## config.mk

```make
export PLATFORM = asap7
export DESIGN_NAME = dmem_arbiter
export DESIGN_NICKNAME = d
export VERILOG_FILES = /design/src/rtl/dmem_arbiter.sv
export SDC_FILE = /design/constraint.sdc
export NUM_CORES = 1
export LEC_CHECK = 0
export ABC_AREA = 1
export BUFFER_PORTS_ARGS = -buffer_cell BUFx4_ASAP7_75t_R
export CAP_MARGIN = 30
export CORE_AREA = 1 1 9.4 9.6
export CORNER = TC
export CTS_CLUSTER_SIZE = 25
export DETAILED_ROUTE_END_ITERATION = 12
export DIE_AREA = 0 0 10.4 10.6
export PLACE_DENSITY = 0.84
export SLEW_MARGIN = 0
export SYNTH_ARGS = -nofsm -noshare
export SYNTH_HDL_FRONTEND = slang
export SYNTH_SLANG_ARGS = --single-unit
```

## constraint.sdc

```tcl
# times in ps, capacitances in fF
create_clock -name i_clk -period 746 [get_ports i_clk]
set_input_delay 111.9 -clock i_clk [delete_from_list [all_inputs] [get_ports i_clk]]
set_output_delay 111.9 -clock i_clk [all_outputs]
set_load 2 [all_outputs]
```

## src/rtl/dmem_arbiter.sv

```systemverilog
// Round-robin arbiter sharing one single-port data SRAM between the core data port (r0)
// and the loader/debug port (r1). Optional statistics counters: define DMEM_ARB_STATS_EN.
module dmem_arbiter #(
    parameter int ADDR_W = 32,
    parameter int DATA_W = 32,
    parameter int RD_LAT = 1
) (
    input  logic              i_clk,
    input  logic              i_rst_n,
    input  logic              i_r0_req,
    input  logic              i_r0_wen,
    input  logic [ADDR_W-1:0] i_r0_addr,
    input  logic [DATA_W-1:0] i_r0_wdata,
    output logic              o_r0_gnt,
    output logic              o_r0_rvalid,
    output logic [DATA_W-1:0] o_r0_rdata,
    input  logic              i_r1_req,
    input  logic              i_r1_wen,
    input  logic [ADDR_W-1:0] i_r1_addr,
    input  logic [DATA_W-1:0] i_r1_wdata,
    output logic              o_r1_gnt,
    output logic              o_r1_rvalid,
    output logic [DATA_W-1:0] o_r1_rdata,
    output logic              o_m_cen,
    output logic              o_m_wen,
    output logic [ADDR_W-1:0] o_m_addr,
    output logic [DATA_W-1:0] o_m_wdata,
    input  logic [DATA_W-1:0] i_m_rdata,
    output logic              o_busy
`ifdef DMEM_ARB_STATS_EN
    ,
    output logic [15:0]       o_conflict_cnt,
    output logic [15:0]       o_stall_cnt
`endif
);

    localparam int CNT_W = 2;
    localparam logic [CNT_W-1:0] CNT_LOAD = CNT_W'(RD_LAT - 1);

    typedef enum logic [0:0] {
        ST_IDLE = 1'b0,
        ST_WAIT = 1'b1
    } state_t;

    state_t           state_r;
    logic [CNT_W-1:0] cnt_r;
    logic             ptr_r;
    logic             owner_r;

    logic             final_s;
    logic             arb_en_s;
    logic             gnt0_s;
    logic             gnt1_s;
    logic             rd_gnt_s;

    // The last latency cycle both returns data and may accept the next command.
    assign final_s  = (state_r == ST_WAIT) && (cnt_r == 2'd0);
    assign arb_en_s = (state_r == ST_IDLE) || final_s;
    assign rd_gnt_s = (gnt0_s | gnt1_s) & ~o_m_wen;
    assign o_busy   = (state_r == ST_WAIT);

    // Round-robin grant selection; the pointer only matters when both request.
    always_comb begin
        gnt0_s = 1'b0;
        gnt1_s = 1'b0;
        if (arb_en_s) begin
            case ({i_r1_req, i_r0_req})
                2'b01: gnt0_s = 1'b1;
                2'b10: gnt1_s = 1'b1;
                2'b11: begin
                    gnt0_s = ~ptr_r;
                    gnt1_s = ptr_r;
                end
                default: begin
                    gnt0_s = 1'b0;
                    gnt1_s = 1'b0;
                end
            endcase
        end else begin
            gnt0_s = 1'b0;
            gnt1_s = 1'b0;
        end
    end

    assign o_r0_gnt = gnt0_s;
    assign o_r1_gnt = gnt1_s;

    // SRAM command mux: idle bus is driven to zero rather than left floating on a requester.
    always_comb begin
        o_m_cen   = 1'b0;
        o_m_wen   = 1'b0;
        o_m_addr  = {ADDR_W{1'b0}};
        o_m_wdata = {DATA_W{1'b0}};
        if (gnt0_s) begin
            o_m_cen   = 1'b1;
            o_m_wen   = i_r0_wen;
            o_m_addr  = i_r0_addr;
            o_m_wdata = i_r0_wdata;
        end else if (gnt1_s) begin
            o_m_cen   = 1'b1;
            o_m_wen   = i_r1_wen;
            o_m_addr  = i_r1_addr;
            o_m_wdata = i_r1_wdata;
        end else begin
            o_m_cen   = 1'b0;
            o_m_wen   = 1'b0;
            o_m_addr  = {ADDR_W{1'b0}};
            o_m_wdata = {DATA_W{1'b0}};
        end
    end

    // Read response routing: only the owner sees data, the other port holds zero.
    always_comb begin
        o_r0_rvalid = final_s & ~owner_r;
        o_r1_rvalid = final_s & owner_r;
        o_r0_rdata  = {DATA_W{1'b0}};
        o_r1_rdata  = {DATA_W{1'b0}};
        if (o_r0_rvalid) begin
            o_r0_rdata = i_m_rdata;
        end else begin
            o_r0_rdata = {DATA_W{1'b0}};
        end
        if (o_r1_rvalid) begin
            o_r1_rdata = i_m_rdata;
        end else begin
            o_r1_rdata = {DATA_W{1'b0}};
        end
    end

    // Arbiter state, latency counter, read owner and round-robin pointer.
    always_ff @(posedge i_clk or negedge i_rst_n) begin
        if (!i_rst_n) begin
            state_r <= ST_IDLE;
            cnt_r   <= 2'd0;
            ptr_r   <= 1'b0;
            owner_r <= 1'b0;
        end else begin
            if (gnt0_s | gnt1_s) begin
                ptr_r <= gnt0_s;
            end else begin
                ptr_r <= ptr_r;
            end
            case (state_r)
                ST_IDLE, ST_WAIT: begin
                    if (arb_en_s) begin
                        if (rd_gnt_s) begin
                            state_r <= ST_WAIT;
                            owner_r <= gnt1_s;
                            cnt_r   <= CNT_LOAD;
                        end else begin
                            state_r <= ST_IDLE;
                            cnt_r   <= 2'd0;
                        end
                    end else begin
                        cnt_r <= cnt_r - 2'd1;
                    end
                end
                default: begin
                    state_r <= ST_IDLE;
                    cnt_r   <= 2'd0;
                end
            endcase
        end
    end

`ifdef DMEM_ARB_STATS_EN
    logic conflict_s;
    logic stall_s;

    assign conflict_s = i_r0_req & i_r1_req & arb_en_s;
    assign stall_s    = (i_r0_req | i_r1_req) & ~arb_en_s;

    // Saturating event counters.
    always_ff @(posedge i_clk or negedge i_rst_n) begin
        if (!i_rst_n) begin
            o_conflict_cnt <= 16'd0;
            o_stall_cnt    <= 16'd0;
        end else begin
            if (conflict_s && (o_conflict_cnt != 16'hFFFF)) begin
                o_conflict_cnt <= o_conflict_cnt + 16'd1;
            end else begin
                o_conflict_cnt <= o_conflict_cnt;
            end
            if (stall_s && (o_stall_cnt != 16'hFFFF)) begin
                o_stall_cnt <= o_stall_cnt + 16'd1;
            end else begin
                o_stall_cnt <= o_stall_cnt;
            end
        end
    end
`endif

endmodule

```

# Word level (Yosys, flattened, before mapping)
# Cells that the tools add are included.
[word_totals] ff_bits=5 input_bits=166 output_inout_bits=135 wordCells=36
[classes] addsub=1 n_eq_ne=3 muxes=16 bitwise_logic=8 n_reduce_logical=4
[op_table] operator="32-bit two-way mux" count=6
[op_table] operator="1-bit two-way mux" count=7
[op_table] operator="2-bit == test, second input constant" count=2
[op_table] operator="1-bit inverter" count=4
[op_table] operator="1-bit case mux with 2 select lines" count=2
[op_table] operator="1-bit AND" count=3
[op_table] operator="2-bit by 1-bit == test with 1-bit output, second input constant" count=1
[op_table] operator="2-bit logical NOT" count=1
[op_table] operator="2-bit two-way mux" count=1
[op_table] operator="2-bit AND reduction" count=1
[op_table] operator="2-bit by 1-bit subtractor with 2-bit output, second input constant" count=1
[op_table] operator="1-bit logical AND" count=1
[op_table] operator="1-bit logical OR" count=1
[op_table] operator="1-bit OR" count=1

# Longest topological paths before layout
# Gate-level depths: netlist (run 1).
[depth] ltp_word=9 depth_mapped=7 depth_no_buf=6

# Worst setup path after synthesis (run 1)
# Ideal clock, no wire load.
[synth_path] path_type="in2out" start="input i_r0_req" end="output o_m_addr[0]" arrival_time_ps=249.3 t_required_ps=634.1 path_slack_ps=384.8 cell_stages=5 path_buffers=1 path_cell_list="INVx1 OAI21x1 INVx1 BUFx2 AO32x1"
[synth_via] elab_chain_cells=5 word_cells_on_any_way=9 cone_classes="3 x eq/ne; 6 x mux"
[synth_lines] element="from (decl)" line_no="10" source="input logic i_r0_req,"
[synth_lines] element="2-bit == test" line_no="67" source="case ({i_r1_req, i_r0_req})"
[synth_lines] element="1-bit case mux with 2 select lines" line_no="67"
[synth_lines] element="1-bit two-way mux" line_no="66" source="if (arb_en_s) begin"
[synth_lines] element="32-bit two-way mux" line_no="99" source="end else if (gnt1_s) begin"
[synth_lines] element="32-bit two-way mux (*)" line_no="94" source="if (gnt0_s) begin"
[synth_lines] element="to (decl)" line_no="26" source="output logic [ADDR_W-1:0] o_m_addr,"
# Mark *: on every way between the ends. The rest lies on a longest branch, timed or not.

# Worst setup path after layout (run 1)
[layout_path] start="input i_r0_req" end="output o_m_wdata[30]"
[layout_via] elab_chain_cells=5 word_cells_on_any_way=9 cone_classes="3 x eq/ne; 6 x mux"
[layout_lines] element="2-bit == test" line_no="67"
[layout_lines] element="1-bit case mux with 2 select lines" line_no="67"
[layout_lines] element="1-bit two-way mux" line_no="66"
[layout_lines] element="32-bit two-way mux" line_no="99"
[layout_lines] element="32-bit two-way mux (*)" line_no="94"
[layout_lines] element="to (decl)" line_no="27" source="output logic [DATA_W-1:0] o_m_wdata,"
# Marked as above.

==> results of run 1 <==
metrics by stage:
stage                     hold WS [ps]  total power, uW
final                             59.6              111
after floorplan                   57.8             45.8
after detailed placement          60.2              103
after CTS                         59.8              111
after global placement            60.1              102
after global routing              62.0              115
flip-flops by register name, summed over array words and instances, names as in the netlist:
register  count
ptr_r         1
cnt_r         2
o_busy        1
owner_r       1
area by class of cell:
cell class / count / area [um^2] / area share, %
timing repair buffer: 301 / 30.7 / 60.3
multi-input combinational: 148 / 15.4 / 30.3
sequential: 5 / 1.90 / 3.72
tap: 62 / 1.81 / 3.55
inverter: 12 / 0.554 / 1.09
clock buffer: 4 / 0.292 / 0.573
tie: 5 / 0.219 / 0.430
critical path, cell delays in order:
cell                 delay, ps
BUFx4_ASAP7_75t_R           21
INVx1_ASAP7_75t_R           14
OAI21x1_ASAP7_75t_R         24
INVx1_ASAP7_75t_R           39
BUFx3_ASAP7_75t_R           56
AO32x1_ASAP7_75t_R          52
BUFx4_ASAP7_75t_R           29
cell usage in the layout, fill, tap and decap left out:
| cell type | instances |
|---|---|
| NAND3x1_ASAP7_75t_R | 1 |
| AO21x1_ASAP7_75t_R | 1 |
| INVx2_ASAP7_75t_R | 2 |
| AND4x1_ASAP7_75t_R | 2 |
| NOR3x1_ASAP7_75t_R | 3 |
| AO21x2_ASAP7_75t_R | 1 |
| NAND2x1_ASAP7_75t_R | 1 |
| NOR2x1_ASAP7_75t_R | 1 |
| BUFx2_ASAP7_75t_R | 4 |
| AND2x2_ASAP7_75t_R | 64 |
| AND3x1_ASAP7_75t_R | 2 |
| INVx1_ASAP7_75t_R | 10 |
| TIEHIx1_ASAP7_75t_R | 5 |
| OAI21x1_ASAP7_75t_R | 5 |
| AOI21x1_ASAP7_75t_R | 2 |
| AO32x1_ASAP7_75t_R | 64 |
| BUFx3_ASAP7_75t_R | 1 |
| BUFx4_ASAP7_75t_R | 300 |
| DFFASRHQNx1_ASAP7_75t_R | 5 |
| NOR2x2_ASAP7_75t_R | 1 |
power groups by stage:
stage	sequential [uW]	clock, uW	combinational (uW)
finish	6.77	8.60	95.5
global route	6.81	9.12	98.8
CTS	6.77	8.73	96.0
detailed placement	6.88	0	95.8
global placement	6.88	0	95.3
floorplan	6.82	0	39.0
routing by layer:
| layer | global-route usage, % | wire length (um) |
|---|---|---|
| M5 | 8.20 | 133 |
| M4 | 13.0 | 301 |
| M6 | 0 | 0 |
| M3 | 23.6 | 516 |
| M7 | 0 | 0 |
| M2 | 21.0 | 328 |
cells by family (layout without fill, tap and decap cells):
kind of cell / count (synthesis) / after routing / share of synthesized area, %
buffers and inverters: 38 / 317 / 12.9
and+or+nand+nor: 75 / 75 / 34.8
DFF: 5 / 5 / 9.51
other: 1 / 5 / 0.219
AOI/OAI and AO/OA: 73 / 73 / 42.5
path summary, 6_finish.rpt:
kind	endpoint	from	slack, ps
max	o_m_wdata[30]	i_r0_req	265
min	owner_r$_DFFE_PN0P_	owner_r$_DFFE_PN0P_	60
max reg2reg	owner_r$_DFFE_PN0P_	cnt_r[0]$_DFF_PN0_	439
min reg2reg	owner_r$_DFFE_PN0P_	owner_r$_DFFE_PN0P_	60
max in group asynchronous	cnt_r[1]$_DFF_PN0_	i_rst_n	660
min in group asynchronous	o_busy$_DFFE_PN0P_	i_rst_n	71
==> impl_metrics.sql, run 1 <==
INSERT INTO impl_metrics (metric_group, metric, value, unit) VALUES
('outcome', 'outcome', 'finished clean', ''),
('worst_setup_path', 'worstSetupEndpointType', 'output port', ''),
('placement', 'placed_cells', '533', ''),
('run', 'maxCapViolations', '0', ''),
('synthesis', 'ys_warn_count', '1', ''),
('clocking', 'cts_post_setup_buffers_inserted', '0', ''),
('routing', 'drc', '0', ''),
('timing', 'final.period_utilization', '64.5', '%'),
('synthesis', 'syn_avg_cell_area', '0.104', 'um^2'),
('synthesis', 'combined_area_of_all_synthesized_cells', '19.9', 'um^2'),
('worst_setup_path', 'crit_fanout', '52', ''),
('die', 'design.die.area', '110', 'um^2'),
('clocking', 'htree_levels', '1', ''),
('worst_setup_path', 'reg2regPathDepth', '5', ''),
('pwr', 'p_seq_share', '6.1', '%'),
('clocking', 'clock_latency_on_the_worst_skew_pair', '36', 'ps'),
('global_route', 'grtUsageTotal', '13.2', '%'),
('clocking', 'ctsHoldBuffers', '0', ''),
('final_layout', 'final_cell_area', '50.9', 'um^2'),
('clocking', 'numCtsBuffers', '3', ''),
('die', 'core', '70.1', 'um^2'),
('timing', 'setup_viol_count_final', '0', ''),
('routing', 'drtPass1Iterations', '4', ''),
('pwr', 'share_of_power_burned_in_combinational_logic', '86.1', '%'),
('synthesis', 'synthFlopType', 'DFFASRHQNx1_ASAP7_75t_R', ''),
('placement', 'routabilityCongestion', '0.652', ''),
('global_route', 'grt_pass1_vias', '3474', ''),
('final_layout', 'final_net_count', '642', ''),
('pwr', 'power_report.internal_total', '71.9', 'uW'),
('final_layout', 'filler_cell_count', '396', ''),
('clocking', 'cts_sinks', '5', ''),
('synthesis', 'synth_top_cells_by_count', '64 x AND2x2_ASAP7_75t_R, 64 x AO32x1_ASAP7_75t_R, 21 x BUFx2_ASAP7_75t_R, 10 x INVx1_ASAP7_75t_R', ''),
('synthesis', 'post_synthesis_cell_type_count', '20', ''),
('die', 'die-width', '10.4', 'um'),
('synthesis', 'proportion_of_netlist_area_held_by_the_largest_area_contributor', '37.5', '%'),
('die', 'start_util', '28.4', '%'),
('final_layout', 'finalNonFillerCells', '537', ''),
('routing', 'final_antenna_net_count', '0', ''),
('synthesis', 'synth_async_sr_flop_share', '100', '%'),
('synthesis', 'ys_top_cells_by_area', 'AO32x1_ASAP7_75t_R 37%, AND2x2_ASAP7_75t_R 28%, DFFASRHQNx1_ASAP7_75t_R 9.5%', ''),
('timing', 'clock.fmax', '2080', 'MHz'),
('timing', 'post-route-min-period', '481', 'ps'),
('timing', 'setup_ws', '265', 'ps'),
('synthesis', 'netlist_instances', '192', ''),
('placement', 'dp_worst_setup_slack', '276', 'ps'),
('timing', 'final.setup_skew', '1.90', 'ps'),
('global_route', 'grt_start_max_net_pins', '68', ''),
('pwr', 'sw_frac_of_total', '35.1', '%'),
('final_layout', 'utilization', '72.6', '%'),
('pwr', 'power_leakage', '0.0557', 'uW'),
('final_layout', 'antenna_cells', '0', ''),
('die', 'floorplan.io_pins', '301', ''),
('global_route', 'grt-ovfl-total', '0', ''),
('routing', 'vias_per_inst', '6.55', ''),
('placement', 'detailed_place_hpwl', '1120', 'um'),
('die', 'row_count', '31', ''),
('clocking', 'clk_root_buffer_cell', 'BUFx2_ASAP7_75t_R', ''),
('routing', 'routed_wl', '1280', 'um'),
('clocking', 'worst_setup_hold_path_clk_slew', '11', 'ps'),
('timing', 'hold_viol', '0', ''),
('synthesis', 'ys_seq_area_share', '9.51', '%'),
('timing', 'fin_setup_tns', '0', 'ps'),
('synthesis', 'synth_top_area_cell', 'AO32x1_ASAP7_75t_R', ''),
('min_path', 'path_category_of_the_worst_min_delay_check', 'reg2reg', ''),
('synthesis', 'ys_ff_latch', '5', ''),
('clocking', 'cts_max_path_buffers', '2', ''),
('pwr', 'switchingPower', '38.9', 'uW'),
('final_layout', 'area_delta_synth_final', '155', '%'),
('placement', 'detailed_place.area', '50.6', 'um^2'),
('timing', 'setup_repair_after_global_routing_missed_its_margin', 'false', ''),
('final_layout', 'drive_above_1_share', '78.5', '%');
No activity file was read; power rests on OpenSTA's default activity.
==> run 2: changes to the inputs <==
--- a/config.mk
+++ b/config.mk
@@ -8,12 +8,11 @@
 export ABC_AREA = 1
 export BUFFER_PORTS_ARGS = -buffer_cell BUFx4_ASAP7_75t_R
 export CAP_MARGIN = 30
-export CORE_AREA = 1 1 9.4 9.6
+export CORE_UTILIZATION = 26
 export CORNER = TC
 export CTS_CLUSTER_SIZE = 25
 export DETAILED_ROUTE_END_ITERATION = 12
-export DIE_AREA = 0 0 10.4 10.6
-export PLACE_DENSITY = 0.84
+export PLACE_DENSITY = 0.81
 export SLEW_MARGIN = 0
 export SYNTH_ARGS = -nofsm -noshare
 export SYNTH_HDL_FRONTEND = slang
==> constraint.sdc (replaced) <==
# times in ps, capacitances in fF
create_clock -name i_clk -period 430 [get_ports i_clk]
set_input_delay 64.5 -clock i_clk [delete_from_list [all_inputs] [get_ports i_clk]]
set_output_delay 64.5 -clock i_clk [all_outputs]
set_load 2 [all_outputs]
==> impl_metrics.sql, run 2 (synthesized netlist as in run 1, its figures left out) <==
INSERT INTO impl_metrics (metric_group, metric, value, unit) VALUES
('routing', 'routed_wl', '1250', 'um'),
('die', 'row_count', '32', ''),
('pwr', 'post-layout-total-power', '193', 'uW'),
('worst_setup_path', 'worstSetupEndpointType', 'output port', ''),
('routing', 'm4_length', '300', 'um'),
('clocking', 'clock_latency_on_the_worst_skew_pair', '36', 'ps'),
('worst_setup_path', 'worst-endpoint-required', '366', 'ps'),
('timing', 'max-slew-margin-rel', '64.6', '%'),
('run', 'maxCapViolations', '0', ''),
('worst_setup_path', 'worst_r2r_startpoint', 'cnt_r[0]$_DFF_PN0_', ''),
('timing', 'timing_max_transition_violations_final', '0', ''),
('routing', 'first_iter_violations', '133', ''),
('clocking', 'htree_levels', '1', ''),
('clocking', 'cts_post_setup_buffers_inserted', '0', ''),
('final_layout', 'registers.top_by_ff_count', 'cnt_r', ''),
('final_layout', 'area_delta_synth_final', '159', '%'),
('global_route', 'grt-ovfl-total', '0', ''),
('worst_setup_path', 'worst_ep_arrival_time', '324', 'ps'),
('timing', 'post-route-min-period', '389', 'ps'),
('routing', 'average_routed_wire_per_standard_cell', '2.29', 'um'),
('routing', 'drc', '0', ''),
('worst_setup_path', 'crit_path_start', 'cnt_r[0]$_DFF_PN0_', ''),
('clocking', 'postCtsResizedCells', '0', ''),
('worst_setup_path', 'path_cells', 'AOI21x1 > INVx2 > BUFx6f > AO32x1 > BUFx4', ''),
('die', 'core', '75.1', 'um^2'),
('final_layout', 'finalNonFillerCells', '545', ''),
('pwr', 'vdd.ir_drop.worst', '0.768', 'mV'),
('placement', 'detailed_place_hpwl', '1110', 'um'),
('min_path', 'path_category_of_the_worst_min_delay_check', 'in2async', ''),
('worst_setup_path', 'critPathKind', 'reg2out', ''),
('routing', 'route.m3.wl', '514', 'um'),
('clocking', 'worst_setup_hold_path_clk_slew', '12', 'ps'),
('final_layout', 'drive_above_1_share', '78.8', '%'),
('die', 'die-width', '10.8', 'um'),
('pwr', 'power-per-cell-area', '3740', 'mW/mm^2'),
('die', 'floorplan.io_pins', '301', ''),
('routing', 'vias_per_inst', '6.45', ''),
('global_route', 'grt_first_pass_wirelength', '1800', 'um'),
('die', 'design.die.area', '116', 'um^2'),
('final_layout', 'number_of_flip_flops_in_the_largest_register', '2', ''),
('clocking', 'cts_tree', 'built', ''),
('routing', 'drtPass1Iterations', '4', ''),
('timing', 'clock.fmax', '2570', 'MHz'),
('routing', 'num_vias', '3516', ''),
('timing', 'fin_worst_hold_slack', '24.5', 'ps'),
('die', 'start_util', '26.5', '%'),
('global_route', 'grtUsageTotal', '12.4', '%'),
('worst_setup_path', 'cpMaxStageDelayCell', 'DFFASRHQNx1_ASAP7_75t_R', ''),
('global_route', 'grt_pass1_vias', '3562', ''),
('routing', 'wl_m2', '337', 'um'),
('placement', 'routabilityCongestion', '0.656', ''),
('final_layout', 'final_net_count', '648', ''),
('die', 'floorplan.die.height', '10.8', 'um'),
('clocking', 'cts_max_path_buffers', '2', ''),
('worst_setup_path', 'crit_fanout', '46', ''),
('timing', 'final.setup_skew', '1.41', 'ps'),
('timing', 'max_slew.worst_pin.slew', '113', 'ps'),
('timing', 'fin_setup_tns', '0', 'ps'),
('placement', 'placed_cells', '541', ''),
('timing', 'setup_repair_after_global_routing_missed_its_margin', 'false', ''),
('worst_setup_path', 'critical-path-max-stage-delay', '73', 'ps'),
('timing', 'hold_viol', '0', ''),
('final_layout', 'antenna_cells', '0', ''),
('final_layout', 'utilization', '68.8', '%'),
('clocking', 'cts_sinks', '5', ''),
('timing', 'setup_viol_count_final', '0', ''),
('final_layout', 'layout_common_cells', '300 x BUFx4_ASAP7_75t_R, 64 x AO32x1_ASAP7_75t_R, 64 x AND2x2_ASAP7_75t_R, 10 x INVx1_ASAP7_75t_R', ''),
('placement', 'port_buffers', '300', ''),
('routing', 'final_antenna_net_count', '0', ''),
('timing', 'final.period_utilization', '90.4', '%'),
('clocking', 'numCtsBuffers', '3', ''),
('clocking', 'ctsHoldBuffers', '0', ''),
('worst_setup_path', 'setup.worst_path.start_class', 'flip-flop', ''),
('outcome', 'outcome', 'finished clean', ''),
('final_layout', 'mostFrequentLayoutCell', 'BUFx4_ASAP7_75t_R', ''),
('global_route', 'grt_start_max_net_pins', '47', ''),
('pwr', 'power_leakage', '0.0569', 'uW'),
('clocking', 'clk_root_buffer_cell', 'BUFx2_ASAP7_75t_R', ''),
('final_layout', 'filler_cell_count', '403', '');
## run 2: worst paths after layout
path                            slack (ps)  cells after the start                   to
worst max-delay path                    41                      5          o_m_addr[9]
worst min-delay path                    25                      1   o_busy$_DFFE_PN0P_
worst max register to register         149                      6  owner_r$_DFFE_PN0P_
worst min register to register          62                      1  owner_r$_DFFE_PN0P_
max in group asynchronous              391                      1   cnt_r[1]$_DFF_PN0_
min in group i_clk                      62                      1  owner_r$_DFFE_PN0P_
## run 2: cell type report
cell class,count,area [um^2],area share (%)
Clock buffer,4,0.292,0.565
Inverter,12,0.554,1.07
Multi-Input combinational cell,148,15.4,29.8
Sequential cell,5,1.90,3.67
Tap cell,64,1.87,3.61
Tie cell,5,0.219,0.423
Timing Repair Buffer,307,31.4,60.8
## run 2: critical path, delay by kind of cell (launching register included)
family	cells	cell delay, ps
AO/OA/AOI/OAI	2	84
buffers and inverters	3	119
flip-flops	1	73
## run 2: where the power goes
part / total, uW / switching, uW / internal (uW)
logic: 167 / 61.1 / 106
registers: 11.8 / 1.00 / 10.8
clock network: 14.8 / 5.53 / 9.29
total: 193 / 67.6 / 126
## run 2: layer usage
metal  track usage [%]  share of wire (%)
M6                   0                  0
M3                22.9                 41
M4                11.8                 24
M5                5.44                7.8
M7                   0                  0
M2                21.5                 27
## run 2: per-stage QoR
step / area (um^2) / worst slack [ps]
6_report: 51.6 / 41.5
5_1_grt: 51.6 / 29.8
4_1_cts: 51.6 / 43.7
3_5_place_dp: 51.4 / 74.7
3_3_place_gp: 51.4 / 76.7
2_1_floorplan: 20.1 / 146
==> run 3: changes to the inputs <==
--- a/config.mk
+++ b/config.mk
@@ -13,6 +13,7 @@
 export CTS_CLUSTER_SIZE = 25
 export DETAILED_ROUTE_END_ITERATION = 12
 export PLACE_DENSITY = 0.81
+export RECOVER_POWER = 100
 export SLEW_MARGIN = 0
 export SYNTH_ARGS = -nofsm -noshare
 export SYNTH_HDL_FRONTEND = slang
==> impl_metrics.sql, run 3 (synthesized netlist as in run 1, its figures left out) <==
INSERT INTO impl_metrics (metric_group, metric, value, unit) VALUES
('outcome', 'outcome', 'finished clean', ''),
('final_layout', 'number_of_flip_flops_in_the_largest_register', '2', ''),
('routing', 'vias_per_inst', '6.45', ''),
('worst_setup_path', 'critical_path.top_delay_family', 'compound AO/OA/AOI/OAI gates', ''),
('routing', 'route.m3.wl', '515', 'um'),
('worst_setup_path', 'crit_fanout', '23', ''),
('timing', 'max_slew.worst_pin.slew', '113', 'ps'),
('timing', 'final.period_utilization', '92.8', '%'),
('global_route', 'grt_start_max_net_pins', '47', ''),
('clocking', 'cts_post_setup_buffers_inserted', '0', ''),
('worst_setup_path', 'ff2ff_setup_slack', '137', 'ps'),
('worst_setup_path', 'worstSetupEndpointType', 'output port', ''),
('placement', 'routabilityCongestion', '0.656', ''),
('timing', 'clock.fmax', '2510', 'MHz'),
('clocking', 'postCtsResizedCells', '0', ''),
('clocking', 'cts_tree', 'built', ''),
('global_route', 'grt-ovfl-total', '0', ''),
('worst_setup_path', 'path_buf_inv', '2', ''),
('die', 'core', '75.1', 'um^2'),
('clocking', 'clk_root_buffer_cell', 'BUFx2_ASAP7_75t_R', ''),
('routing', 'final_antenna_net_count', '0', ''),
('clocking', 'numCtsBuffers', '3', ''),
('clocking', 'cts_max_path_buffers', '2', ''),
('pwr', 'power_report.internal_total', '125', 'uW'),
('final_layout', 'layout_common_cells', '300 x BUFx4_ASAP7_75t_R, 64 x AO32x1_ASAP7_75t_R, 64 x AND2x2_ASAP7_75t_R, 11 x INVx1_ASAP7_75t_R, 7 x BUFx2_ASAP7_75t_R', ''),
('worst_setup_path', 'worst_r2r_startpoint', 'cnt_r[0]$_DFF_PN0_', ''),
('routing', 'average_routed_wire_per_standard_cell', '2.29', 'um'),
('die', 'design.die.area', '116', 'um^2'),
('worst_setup_path', 'reg2regPathDepth', '6', ''),
('clocking', 'htree_levels', '1', ''),
('final_layout', 'filler_cell_count', '402', ''),
('routing', 'drtPass1Iterations', '4', ''),
('worst_setup_path', 'critPathKind', 'reg2out', ''),
('clocking', 'worst_setup_hold_path_clk_slew', '12', 'ps'),
('pwr', 'vdd.ir_drop.worst', '0.768', 'mV'),
('final_layout', 'sequential_cell_area', '1.90', 'um^2'),
('routing', 'wl_m2', '339', 'um'),
('global_route', 'grt_pass1_vias', '3562', ''),
('pwr', 'clk_pwr_share', '7.7', '%'),
('clocking', 'cts_sinks', '5', ''),
('worst_setup_path', 'critical-path-max-stage-delay', '73', 'ps'),
('timing', 'setup_repair_after_global_routing_missed_its_margin', 'false', ''),
('pwr', 'switchingPower', '67.5', 'uW'),
('timing', 'hold_viol', '0', ''),
('run', 'maxCapViolations', '0', ''),
('routing', 'drc', '0', ''),
('routing', 'highest_layer', 'M5', ''),
('pwr', 'p_seq_share', '6.1', '%'),
('routing', 'm4_length', '298', 'um'),
('worst_setup_path', 'path_cells', 'AOI21x1 > NOR2x2 > BUFx2 > AO32x1 > BUFx4', ''),
('final_layout', 'drive_above_1_share', '78.6', '%'),
('die', 'floorplan.io_pins', '301', ''),
('placement', 'detailed_place_hpwl', '1110', 'um'),
('pwr', 'power_leakage', '0.0567', 'uW'),
('clocking', 'clock_latency_on_the_worst_skew_pair', '36', 'ps'),
('worst_setup_path', 'timing.rr.end', 'owner_r$_DFFE_PN0P_', ''),
('timing', 'final.setup_skew', '1.41', 'ps'),
('min_path', 'path_category_of_the_worst_min_delay_check', 'in2async', ''),
('die', 'row_count', '32', ''),
('final_layout', 'antenna_cells', '0', ''),
('placement', 'port_buffers', '300', ''),
('die', 'die-width', '10.8', 'um'),
('global_route', 'grtUsageTotal', '12.4', '%'),
('worst_setup_path', 'worst_ep_arrival_time', '334', 'ps'),
('worst_setup_path', 'setup.worst_path.start_class', 'flip-flop', ''),
('final_layout', 'mostFrequentLayoutCell', 'BUFx4_ASAP7_75t_R', ''),
('timing', 'timing_max_transition_violations_final', '0', ''),
('worst_setup_path', 'worst-endpoint-required', '366', 'ps'),
('pwr', 'sw_frac_of_total', '35.0', '%'),
('final_layout', 'final_cell_area', '51.6', 'um^2'),
('timing', 'setup_viol_count_final', '0', ''),
('timing', 'post-route-min-period', '399', 'ps'),
('global_route', 'grt_first_pass_wirelength', '1800', 'um'),
('routing', 'routed_wl', '1250', 'um'),
('final_layout', 'area_occupied_by_multi_input_gates', '15.4', 'um^2'),
('worst_setup_path', 'cpMaxStageDelayCell', 'DFFASRHQNx1_ASAP7_75t_R', ''),
('timing', 'fin_setup_tns', '0', 'ps'),
('final_layout', 'area_delta_synth_final', '159', '%'),
('die', 'start_util', '26.5', '%'),
('final_layout', 'registers.top_by_ff_count', 'cnt_r', ''),
('pwr', 'share_of_power_burned_in_combinational_logic', '86.2', '%'),
('final_layout', 'final_net_count', '648', ''),
('pwr', 'post-layout-total-power', '193', 'uW'),
('timing', 'max-slew-margin-rel', '64.7', '%'),
('die', 'floorplan.die.height', '10.8', 'um'),
('timing', 'fin_worst_hold_slack', '24.5', 'ps'),
('placement', 'detailed_place.area', '51.4', 'um^2'),
('routing', 'first_iter_violations', '133', ''),
('clocking', 'ctsHoldBuffers', '0', ''),
('pwr', 'power-per-cell-area', '3740', 'mW/mm^2'),
('routing', 'num_vias', '3514', '');
-- run 3: cell count changes in the layout (fill, tap and decap cells not counted) --
cell               delta
INVx1_ASAP7_75t_R     +1
BUFx2_ASAP7_75t_R     +3
BUFx3_ASAP7_75t_R     -3
INVx2_ASAP7_75t_R     -1
-- run 3: how the worst max path moves through the flow --
| stage | end | from | slack (ps) | cells past startpoint |
|---|---|---|---|---|
| after floorplan | o_m_addr[14] | cnt_r[0]$_DFF_PN0_ | 146 | 5 |
| after global routing | o_m_wdata[17] | cnt_r[0]$_DFF_PN0_ | 18 | 5 |
| after global placement | o_m_addr[31] | i_r0_req | 77 | 7 |
| after detailed placement | o_m_wdata[26] | i_r0_req | 75 | 7 |
| after CTS | o_m_wdata[17] | cnt_r[0]$_DFF_PN0_ | 44 | 5 |
| final | o_m_wdata[17] | cnt_r[0]$_DFF_PN0_ | 31 | 5 |
-- run 3: power by group through the flow --
stage	registers [uW]	clock network, uW	logic, uW
after CTS	11.8	14.9	168
after detailed placement	12.0	0	167
after global routing	11.8	15.6	172
after floorplan	11.8	0	67.6
final	11.7	14.8	166
after global placement	12.0	0	166
-- run 3: worst reg2reg max path: cells and delay by family (launching register included) --
family                 cells  stage delay [ps]
flip-flops                 1               73
AND/OR/NAND/NOR            3               90
buffers and inverters      1               57
AO/OA/AOI/OAI              2               54
-- run 3: metrics by stage --
step | cells | util, % | setup WS (ps)
2_1_floorplan | 196 | - | 146
3_3_place_gp | 541 | 68.4 | 76.7
3_5_place_dp | 541 | 68.4 | 74.7
4_1_cts | 545 | 68.8 | 43.7
5_1_grt | 545 | 68.7 | 18.1
6_report | 545 | 68.7 | 31.1
-- run 3: layout make-up --
class / count / share of cell area [%]
Tap cell: 64 / 3.62
Tie cell: 5 / 0.424
Clock buffer: 4 / 0.565
Sequential cell: 5 / 3.67
Inverter: 12 / 1.05
Timing Repair Buffer: 307 / 60.8
Multi-Input combinational cell: 148 / 29.9
-- run 3: per-layer routing --
layer	global-route usage [%]	vias up
M4	11.8	118
M1	-	1320
M7	0	-
M6	0	0
M5	5.44	0
M3	22.9	402
M2	21.5	1674
